[config.mk]
export PLATFORM = asap7
export DESIGN_NAME = fabric_config_loader
export DESIGN_NICKNAME = d
export VERILOG_FILES = /design/src/rtl/fabric_config_loader.sv
export SDC_FILE = /design/constraint.sdc
export NUM_CORES = 1
export LEC_CHECK = 0
export ABC_AREA = 1
export BUFFER_PORTS_ARGS = -buffer_cell BUFx2_ASAP7_75t_R
export CORE_MARGIN = 1
export CORE_UTILIZATION = 61
export CORNER = BC
export CTS_BUF_LIST = BUFx16f_ASAP7_75t_R
export DETAILED_ROUTE_END_ITERATION = 10
export PLACE_DENSITY = 0.83
export SLEW_MARGIN = 0
export SYNTH_ARGS = -nofsm -noshare
export SYNTH_HDL_FRONTEND = slang
export SYNTH_SLANG_ARGS = --single-unit
[constraint.sdc]
# times in ps, capacitances in fF
create_clock -name clock -period 340 [get_ports clock]
set_clock_uncertainty 20 [all_clocks]
set_input_delay 34 -clock clock [delete_from_list [all_inputs] [get_ports clock]]
set_output_delay 34 -clock clock [all_outputs]
set_load 10 [all_outputs]
[src/rtl/fabric_config_loader.sv]
// fabric_config_loader: serial bitstream loader for the logic-tile / switch-box fabric.
// Words arrive LSB first over a valid/ready handshake. One registered write strobe is
// issued per completed tile or switch word. A trailing 8-bit ones-count checksum
// decides whether the fabric is enabled.
module fabric_config_loader #(
   parameter int NUM_TILES  = 8,
   parameter int NUM_SWITCH = 4,
   parameter int TILE_BITS  = 33,
   parameter int SW_BITS    = 16,
   parameter int ADDR_W     = 4
) (
   input  logic                 clock,
   input  logic                 reset,
   input  logic                 start,
   input  logic                 cfg_bit,
   input  logic                 cfg_valid,
   output logic                 cfg_ready,
   output logic                 wr_en,
   output logic                 wr_is_switch,
   output logic [ADDR_W-1:0]    wr_addr,
   output logic [TILE_BITS-1:0] wr_data,
   output logic                 busy,
   output logic                 done,
   output logic                 error,
   output logic                 fabric_en
);

   // Bit counter and shift register must also cover the 8-bit checksum word.
   localparam int CNT_MAX = (TILE_BITS > 8) ? TILE_BITS : 8;
   localparam int CNT_W   = $clog2(CNT_MAX);

   typedef enum logic [2:0] {S_IDLE, S_TILE, S_SWITCH, S_CHECK, S_DONE, S_ERR} state_t;

   state_t               state, state_next;
   logic [CNT_W-1:0]     bit_cnt;
   logic [ADDR_W-1:0]    word_cnt;
   logic [CNT_MAX-1:0]   shift;
   logic [CNT_MAX-1:0]   word_next;
   logic [7:0]           ones_count;
   logic                 accept, start_ok, word_end, group_end;

   assign accept   = cfg_valid & cfg_ready;
   assign start_ok = start & ((state == S_IDLE) | (state == S_DONE) | (state == S_ERR));

   // Word assembled so far with the incoming bit dropped into its slot.
   always_comb begin
      // NOTE: every comb-assigned signal gets a default first so no latch is inferred.
      word_next          = shift;
      word_next[bit_cnt] = cfg_bit;
   end

   // Last-bit-of-word and last-word-of-group flags for the current phase.
   always_comb begin
      word_end  = 1'b0;
      group_end = 1'b0;
      case (state)
         S_TILE: begin
            word_end  = (bit_cnt == CNT_W'(TILE_BITS - 1));
            group_end = (word_cnt == ADDR_W'(NUM_TILES - 1));
         end
         S_SWITCH: begin
            word_end  = (bit_cnt == CNT_W'(SW_BITS - 1));
            group_end = (word_cnt == ADDR_W'(NUM_SWITCH - 1));
         end
         S_CHECK: begin
            word_end  = (bit_cnt == CNT_W'(7));
            group_end = 1'b1;
         end
         default: ;
      endcase
   end

   // State register.
   always_ff @(posedge clock) begin
      // NOTE: sequential state is updated with non-blocking assignments only.
      if (reset) state <= S_IDLE;
      else       state <= state_next;
   end

   // Next-state logic.
   always_comb begin
      state_next = state;
      case (state)
         S_IDLE, S_DONE, S_ERR:
            if (start) state_next = S_TILE;
         S_TILE:
            if (accept && word_end && group_end)
               state_next = (NUM_SWITCH == 0) ? S_CHECK : S_SWITCH;
         S_SWITCH:
            if (accept && word_end && group_end) state_next = S_CHECK;
         S_CHECK:
            if (accept && word_end)
               state_next = (word_next[7:0] == ones_count) ? S_DONE : S_ERR;
         default:
            state_next = S_IDLE;
      endcase
   end

   // State-decoded outputs.
   always_comb begin
      cfg_ready = (state == S_TILE) | (state == S_SWITCH) | (state == S_CHECK);
      busy      = cfg_ready;
      done      = (state == S_DONE);
      error     = (state == S_ERR);
      fabric_en = (state == S_DONE);
   end

   // Datapath: bit assembly, word/bit counters, ones count and registered write port.
   always_ff @(posedge clock) begin
      // NOTE: the whole datapath is reset so a mid-load reset leaves no stale word or write.
      if (reset) begin
         bit_cnt      <= '0;
         word_cnt     <= '0;
         shift        <= '0;
         ones_count   <= '0;
         wr_en        <= 1'b0;
         wr_is_switch <= 1'b0;
         wr_addr      <= '0;
         wr_data      <= '0;
      end else begin
         wr_en <= 1'b0;
         if (start_ok) begin
            bit_cnt    <= '0;
            word_cnt   <= '0;
            shift      <= '0;
            ones_count <= '0;
         end else if (accept) begin
            if (state != S_CHECK && cfg_bit) ones_count <= ones_count + 8'd1;
            if (word_end) begin
               bit_cnt  <= '0;
               shift    <= '0;
               word_cnt <= group_end ? '0 : word_cnt + ADDR_W'(1);
               if (state != S_CHECK) begin
                  wr_en        <= 1'b1;
                  wr_addr      <= word_cnt;
                  wr_is_switch <= (state == S_SWITCH);
                  wr_data      <= (state == S_SWITCH) ? TILE_BITS'(word_next[SW_BITS-1:0])
                                                      : word_next[TILE_BITS-1:0];
               end
            end else begin
               bit_cnt <= bit_cnt + CNT_W'(1);
               shift   <= word_next;
            end
         end
      end
   end

endmodule

==> results of run 1 <==
-- through the flow --
stage	worst slack [ps]	util (%)	total power [mW]
after floorplan	77.6	-	0.544
after global routing	33.7	67.2	0.978
after CTS	45.5	67.2	0.961
after detailed placement	45.5	64.4	0.551
final	42.5	67.2	0.959
after global placement	52.0	64.4	0.550
-- final cells by class --
type | instances | share of cell area [%]
multi-input cells | 467 | 51.8
flip-flops and latches | 93 | 31.1
repair buffers | 62 | 5.43
well taps | 84 | 2.81
clock inverters | 7 | 0.485
inverters | 97 | 5.05
clock buffers | 9 | 3.31
-- final timing paths --
check / endpoint / slack (ps) / cells past startpoint / from
setup / recovery: wr_data[13] / 42 / 8 / state[0]
hold reg to reg: shift[32] / 26 / 2 / shift[32]
hold / removal: shift[32] / 9 / 3 / start
setup reg to reg: wr_data[13] / 42 / 8 / state[0]
-- power by group through the flow --
| stage | Combinational, mW | Sequential [mW] | Clock, mW |
|---|---|---|---|
| after floorplan | 0.113 | 0.431 | 0 |
| after global placement | 0.113 | 0.437 | 0 |
| after detailed placement | 0.114 | 0.437 | 0 |
| after CTS | 0.115 | 0.426 | 0.420 |
| after global routing | 0.121 | 0.425 | 0.432 |
| final | 0.115 | 0.425 | 0.418 |
-- layer usage --
metal / wire (um) / global-route usage, % / vias up
M7: 0 / 0 / -
M6: 0 / 0 / 0
M5: 39 / 3.05 / 0
M4: 118 / 2.36 / 41
M3: 742 / 21.8 / 275
M2: 546 / 21.7 / 2951
M1: - / - / 2277
-- sequential cells by signal, summed over array words and instances, names as in the netlist --
name / count
shift: 33
wr_data: 33
ones_count: 8
bit_cnt: 6
word_cnt: 4
wr_addr: 4
state: 3
wr_en: 1
wr_is_switch: 1
-- cells by family after synthesis --
logic type / synth area share [%]
DFF: 33.8
xor gates and xnor gates: 0.799
buffers and inverters: 10.0
AOI/OAI and AO/OA: 20.5
and+or+nand+nor: 35.0
-- worst min-delay path, delay by kind of cell --
family	cells	cell delay, ps
AOI/OAI and AO/OA	2	31
buffers and inverters	1	11
-- cells in the final DEF (no fill, tap or decap) --
master,synthesis,layout
NAND2x1,56,56
INVx1,90,93
BUFx16f,0,9
INVx5,0,1
INVx4,1,1
AOI21x1,16,16
AND3x1,53,53
AND4x1,2,2
AND2x2,26,26
OR4x1,2,2
NOR2x1,125,125
OR2x2,2,2
AO21x1,75,75
NOR2x2,2,2
NAND2x2,3,3
DFFHQNx1,93,93
XOR2x2,4,4
NOR3x2,1,1
NAND3x1,11,11
INVx3,2,3
BUFx3,5,10
OR3x1,3,3
OAI21x1,24,24
OA21x2,32,32
BUFx6f,3,1
AO21x2,19,19
INVx2,4,6
BUFx2,33,51
OR5x1,1,1
NOR3x1,10,10
==> qor.txt, run 1 <==
Mapped Area - 80.3 um^2
Filler cells - 673
synth cell count leaders - 125 x NOR2x1, 93 x DFFHQNx1, 90 x INVx1, 75 x AO21x1, 56 x NAND2x1
Post-CTS Setup Inserts - 0
Inst Count DP - 800
clock buffer depth - 2
Die H - 13.5 um
first-pass GRT wire length - 2390 um
Slew @ Worst Pin - 174 ps
HP Class - input port to register
Die Area - 182 um^2
CTS root buffer - BUFx16f
# IOs - 49
Syn Area/Cell - 0.115 um^2
final period demand of the worst path - 298 ps
Worst-path clk slew - 10 ps
pin count of the biggest net entering global routing - 39
I/O Buffers - 48
H-tree levels - 3
CTS resizes - 0
Post-DP HPWL - 1030 um
Worst Path Required - 353 ps
status - finished, final reports clean
slowest CP cell - DFFHQNx1
fin cells - 819
CTS Buf Count - 9
WL final - 1450 um
Starting Density - 61.9%
post-placement cell area - 83.7 um^2
Post-Synthesis Net Count - 706
peak supply drop - 4.76 mV
Lkg Pwr - 58.0 nW
clock share of power - 43.6%
Buffers & Inverters on Critical Path - 1
Setup crit end kind - register
share of power burned in registers - 44.4%
Net Sw Power - 266 uW
Crit Path Category - register to register
Antenna Cells - 0
multi-input logic area - 45.2 um^2
Vias/cell - 6.77
Die Span X - 13.5 um
Finished Cell Area - 87.2 um^2
number of clock sinks - 93
Final period util - 87.5%
Power Density - 11000 nW/um^2
Hold Violations, Final - 0
# hold bufs at CTS - 3
crit start category - register
FP Rows - 42
worst path cell trace - NAND3x1 > NOR2x1 > OAI21x1 > NOR3x2 > NAND2x2 > NOR2x1 > BUFx6f > AO21x2
via count - 5544
Yosys top cell by area - DFFHQNx1
Final Hold Slack - 8.63 ps
CTS tree - built
Finish-stage setup viols - 0
Cells after Synth - 701
critical path arrival - 311 ps
Seq/Total Area, Yosys - 33.8%
share of cells above drive strength 1 - 23.3%
Final Max Tran Viols - 0
Core Region - 130 um^2
dominant synthesized flop cell - DFFHQNx1
family with the most delay on the worst path - simple AND/OR/NAND/NOR gates
Register Area - 27.1 um^2
setup TNS - 0 ps
Crit Path Max Fanout - 29
Sw Share - 27.8%
antenna-violating nets left - 0
Initial DRT Pass Iterations - 4
Avg WL per Cell - 1.77 um
combinational power share - 12.0%
number of global-route vias before repair - 5324
Max-slew headroom - 45.8%
max cap viols - 0
most common cell in the netlist - NOR2x1
main area contributors after synthesis - DFFHQNx1 34%, NOR2x1 14%, AO21x1 8.2%
Synth async-reset ratio - 0%
Residual DRC - 0
GRT Overall Usage - 10.1%
area share of the largest cell type after synthesis - 33.8%
library cells used by synthesis - 29
Worst-Skew Late Latency - 39 ps
Int Power - 693 uW
max incr delay on CP - 61 ps
YS warnings - 1
RSZ-0062 raised after global routing - no
initial DRC count - 119
FMAX - 3360 MHz
Top cell by count, worst path - NOR2x1
placer's final routability congestion estimate - 0.564
grt ovf - 0
Area growth syn-to-layout - 8.55%
count of state elements after synthesis - 93
nets@finish - 735
Note: power is estimated with default switching activity, not from simulation.
==> inputs of run 2 (changes only) <==
- CORE_UTILIZATION: 61 -> 65
- PLACE_DENSITY: 0.83 -> 0.87
- clock period: 340 -> 380 ps (I/O delays scaled with it)
==> run 2 against run 1 <==
- critical path depth unchanged
- sequential power decreased by 10%
- sequential share of layout area increased by 0.18 points
- via count increased by 1.5%
- register-to-register slack improved by 29 ps
- worst setup slack improved by 29 ps
- critical endpoint unchanged
- cell count decreased by 0.98%
- wire length increased by 1.4%
==> qor.txt, run 2 (synthesized netlist as in run 1, its figures left out) <==
first-pass GRT wire length - 2430 um (+1.5%)
initial DRC count - 89 (-25%)
via count - 5626 (+1.5%)
Top Registers - shift: 33 flops, wr_data: 33 flops, ones_count: 8 flops
DR WL M3 - 767 um (+3.4%)
grt M4 use - 2.17% (-0.19 points)
crit start category - register
Post-DP HPWL - 1040 um (+0.83%)
CTS Buf Count - 9 (unchanged)
Vias/cell - 6.94 (+2.5%)
Die Span X - 13.1 um (-2.7%)
placer's final routability congestion estimate - 0.533 (-5.5%)
Die Area - 172 um^2 (-5.2%)
grt ovf - 0 (unchanged)
Final Max Tran Viols - 0 (unchanged)
Crit Path Category - register to register
GRT Overall Usage - 10.5% (+0.38 points)
antenna-violating nets left - 0 (unchanged)
CTS root buffer - BUFx16f
Hold Violations, Final - 0 (unchanged)
Worst Path Required - 393 ps (+40 ps)
Power Density - 9890 nW/um^2 (-10%)
commonest non-fill, non-tap cell in the layout - NOR2x1
M2 Wirelength - 544 um (-0.37%)
Lkg Pwr - 57.7 nW (-0.55%)
# IOs - 49 (unchanged)
Finish-stage setup viols - 0 (unchanged)
peak supply drop - 8.70 mV (+83%)
Setup crit end kind - register
I/O Buffers - 48 (unchanged)
Max-slew headroom - 31.1% (-15 points)
number of global-route vias before repair - 5300 (-0.45%)
FP Rows - 40 (-4.8%)
Worst-path clk slew - 9 ps (about the same)
commonest non-fill, non-tap cells in the layout - 125 x NOR2x1, 93 x DFFHQNx1, 90 x INVx1
M4 routed WL - 111 um (-5.9%)
nets@finish - 731 (-0.54%)
CTS resizes - 0 (unchanged)
Worst-Skew Late Latency - 39 ps (about the same)
WL final - 1470 um (+1.4%)
CTS tree - built
HP Class - input port to register
Initial DRT Pass Iterations - 4 (unchanged)
Residual DRC - 0 (unchanged)
Crit Path Max Fanout - 29 (unchanged)
Avg WL per Cell - 1.81 um (+2.4%)
Filler cells - 593 (-12%)
clock buffer depth - 2 (unchanged)
critical path arrival - 322 ps (+11 ps)
Final period util - 81.1% (-6.4 points)
Core Region - 120 um^2 (-7.9%)
share of cells above drive strength 1 - 23.3% (about the same)
Tot Pwr - 857 uW (-11%)
GR Util M3 - 22.8% (+0.96 points)
Slew @ Worst Pin - 220 ps (+46.9 ps)
max cap viols - 0 (unchanged)
final period demand of the worst path - 308 ps (+10.8 ps)
Area growth syn-to-layout - 7.93%
M2 usage - 22.3% (+0.61 points)
pin count of the biggest net entering global routing - 41 (+5.1%)
FMAX - 3240 MHz (-3.5%)
setup TNS - 0 ps (unchanged)
status - finished, final reports clean
Die H - 13.1 um (-2.7%)
GR peak layer - M3
number of clock sinks - 93 (unchanged)
Antenna Cells - 0 (unchanged)
multi-input logic area - 45.2 um^2 (unchanged)
Register Area - 27.1 um^2 (unchanged)
Starting Density - 67.2% (+5.3 points)
H-tree levels - 3 (unchanged)
RSZ-0062 raised after global routing - no
run 2: cell types whose count changed in the layout (fill, tap and decap cells not counted), sizes merged:
cell / previous run / this run
BUF: 71 / 67
run 2: final cells by class:
type / count / area share [%]
clock buffer: 9 / 3.33
clock inverter: 7 / 0.488
inverter: 97 / 5.08
multi-input combinational: 467 / 52.1
sequential: 93 / 31.3
tap: 80 / 2.69
timing repair buffer: 58 / 5.03
run 2: metrics by stage:
step	instance area (um^2)	hold slack, ps	utilization, %	worst slack (ps)	instances
floorplan	80.3	12.7	-	118	701
global placement	83.3	25.0	69.7	87.9	794
detailed placement	83.3	25.6	69.7	78.8	794
CTS	86.7	0.814	72.5	79.9	811
global route	86.7	0.105	72.5	60.2	811
finish	86.7	2.19	72.5	71.7	811
run 2: per-layer routing:
| metal | vias to the layer above | share of wire [%] |
|---|---|---|
| M7 | - | 0 |
| M3 | 291 | 52 |
| M4 | 46 | 7.6 |
| M1 | 2269 | - |
| M2 | 3020 | 37 |
| M6 | 0 | 0 |
| M5 | 0 | 2.9 |
run 2: repair_timing:
| action | CTS | global route |
|---|---|---|
| setup buffers | 0 | 0 |
| hold buffers | 1 | 0 |
| endpoints found under the hold margin | 1 | 0 |
run 2: critical path, cell delays in order, from the launching register on:
cell      delay (ps)
DFFHQNx1          62
NAND3x1           39
NOR2x1            14
OAI21x1           20
NOR3x2            27
NAND2x2           14
NOR2x1            27
BUFx3             33
AO21x2            30
run 2: power breakdown:
group / leakage [nW] / switching [mW] / internal (mW) / total, mW
clock: 3.18 / 0.153 / 0.221 / 0.374
sequential: 15.3 / 0.00634 / 0.375 / 0.381
combinational: 39.1 / 0.0793 / 0.0233 / 0.103
total: 57.7 / 0.238 / 0.619 / 0.857
run 2: worst paths after layout:
| path | from | slack (ps) | cells after the start | end |
|---|---|---|---|---|
| max | state[0] | 72 | 8 | wr_data[13] |
| min | reset | 2 | 3 | state[2] |
| min reg2reg | shift[32] | 26 | 2 | shift[32] |
| max reg2reg | state[0] | 72 | 8 | wr_data[13] |
==> inputs of run 3 (changes only) <==
- CORE_UTILIZATION: 65 -> 55
- PLACE_DENSITY: 0.87 -> 0.79
- clock period: 380 -> 268 ps (I/O delays scaled with it)
==> run 3 against run 2 <==
- final area up 3.4%
- sequential share of layout area down 0.99 points
- largest cell class unchanged
- register-to-register slack worse by 59 ps
- count of clock-buffer cells in the layout up 1
- non-clock buffer count up 23
- cell count up 3.8%
- die area up 15%
- critical path depth up 1
- via count up 1.6%
- core utilization down 9.9 points
- critical endpoint unchanged
- sequential power up 41%
- combinational power up 55%
- critical path type unchanged
==> qor.txt, run 3 (synthesized netlist as in run 1, its figures left out) <==
CTS Buf Count - 9 (unchanged)
Crit Path Category - register to register
Worst-Skew Late Latency - 40 ps (about the same)
status - finished, final reports clean
GR Util M3 - 20.1% (-2.7 points)
Antenna Cells - 0 (unchanged)
# IOs - 49 (unchanged)
final period demand of the worst path - 255 ps (-53.4 ps)
DR WL M3 - 759 um (-1.0%)
HP Class - input port to register
peak supply drop - 5.84 mV (-33%)
grt M4 use - 2.35% (+0.18 points)
CP startpoint - state[2]
I/O Buffers - 48 (unchanged)
Residual DRC - 0 (unchanged)
Tot Pwr - 1.27 mW (+49%)
Final Max Tran Viols - 0 (unchanged)
Lkg Pwr - 61.4 nW (+6.5%)
M4 routed WL - 110 um (-0.90%)
GRT Overall Usage - 9.79% (-0.68 points)
CTS tree - built
Die Area - 198 um^2 (+15%)
placer's final routability congestion estimate - 0.583 (+9.3%)
CTS root buffer - BUFx16f
nets@finish - 754 (+3.1%)
Die Span X - 14.1 um (+7.4%)
H-tree levels - 3 (unchanged)
grt ovf - 0 (unchanged)
commonest non-fill, non-tap cells in the layout - 125 x NOR2x1, 91 x INVx1, 91 x DFFHQNx1
max cap viols - 0 (unchanged)
Top Registers - shift: 33 flops, wr_data: 33 flops, ones_count: 8 flops
Power Density - 14200 nW/um^2 (+44%)
critical path arrival - 268 ps (-54 ps)
M2 Wirelength - 582 um (+7.0%)
Worst Path Required - 281 ps (-112 ps)
first-pass GRT wire length - 2510 um (+3.5%)
number of clock sinks - 93 (unchanged)
register-to-register setup slack - 13 ps (-59 ps)
Slew @ Worst Pin - 90.9 ps (-129 ps)
GR peak layer - M2
crit path capture - wr_data[13]
Die H - 14.1 um (+7.4%)
M2 usage - 21.3% (-1.0 points)
clock buffer depth - 2 (unchanged)
Area growth syn-to-layout - 11.6%
Starting Density - 56.1% (-11 points)
Core Region - 143 um^2 (+20%)
RSZ-0062 raised after global routing - no
Finish-stage setup viols - 0 (unchanged)
Initial DRT Pass Iterations - 4 (unchanged)
Final period util - 95.1% (+14 points)
commonest non-fill, non-tap cell in the layout - NOR2x1
Post-DP HPWL - 1080 um (+3.9%)
RR Startpoint - state[2]
number of global-route vias before repair - 5578 (+5.2%)
Crit Path Max Fanout - 32 (+10%)
antenna-violating nets left - 0 (unchanged)
Avg WL per Cell - 1.80 um (-0.20%)
FP Rows - 44 (+10%)
WL final - 1520 um (+3.6%)
Max-slew headroom - 71.6% (+40 points)
pin count of the biggest net entering global routing - 37 (-9.8%)
Setup crit end kind - register
Vias/cell - 6.79 (-2.1%)
crit start category - register
initial DRC count - 93 (+4.5%)
Worst-path clk slew - 10 ps (about the same)
setup TNS - 0 ps (unchanged)
share of cells above drive strength 1 - 25.7% (+2.5 points)
worst reg2reg path depth - 9 (+1)
FMAX - 3920 MHz (+21%)
Hold Violations, Final - 0 (unchanged)
Filler cells - 771 (+30%)
via count - 5718 (+1.6%)
reg2reg end - wr_data[13]
[run 3: cell count changes in the layout (fill, tap and decap cells not counted), moves of 2 or more]
cell,change
DFFHQNx1,-2
BUFx6f,+6
DFFHQNx2,+2
BUFx3,+14
INVx2,-4
BUFx2,+3
[run 3: final cells by class]
cell class | instances | area (um^2) | share of cell area (%)
multi-input cells | 467 | 45.2 | 50.4
flip-flops and latches | 93 | 27.1 | 30.3
repair buffers | 81 | 6.68 | 7.45
inverters | 97 | 4.40 | 4.91
clock buffers | 10 | 3.21 | 3.58
well taps | 88 | 2.57 | 2.86
clock inverters | 6 | 0.452 | 0.504
[run 3: metal layers]
metal / up-vias / part of all wire, %
M6: 0 / 0
M4: 65 / 7.2
M2: 3066 / 38
M5: 0 / 4.4
M3: 272 / 50
M7: - / 0
M1: 2315 / -
[run 3: worst min-delay path by stage]
stage	startpoint	endpoint	slack, ps	cells after the start
detailed placement	reset	state[2]	20	2
floorplan	reset	state[2]	2	1
CTS	reset	state[2]	2	4
global placement	reset	state[2]	20	2
finish	reset	state[2]	3	4
global route	start	shift[32]	4	4
[run 3: metrics by stage]
stage          hold slack (ps)  cells  utilization (%)  worst slack, ps  instance area, um^2
2_1_floorplan             1.53    701                -             5.56                 80.3
3_3_place_gp              20.2    819             59.7             14.8                 85.4
3_5_place_dp              19.7    819             59.7             7.20                 85.4
4_1_cts                   1.67    839             62.4             5.96                 89.3
5_1_grt                   3.63    842             62.6             5.75                 89.6
6_report                  3.35    842             62.6             13.1                 89.6
[run 3: timing repair]
action / in CTS / in global routing
endpoints found under the setup margin: 0 / 29
gates resized for setup: 0 / 2
hold buffers: 4 / 0
endpoints found under the hold margin: 2 / 0
setup buffers: 0 / 3
[run 3: critical path, cell delays in order, from the launching register on]
cell      delay [ps]
DFFHQNx2          54
INVx2             15
NOR2x1            15
NOR3x1            16
NOR2x1            20
NOR3x2            15
NAND2x2           17
NOR2x1            14
BUFx6f            21
AO21x2            27
[run 3: power by group]
group | switching (mW) | internal, mW | total, mW
logic | 0.119 | 0.0417 | 0.160
clock network | 0.227 | 0.349 | 0.576
registers | 0.00601 | 0.531 | 0.537
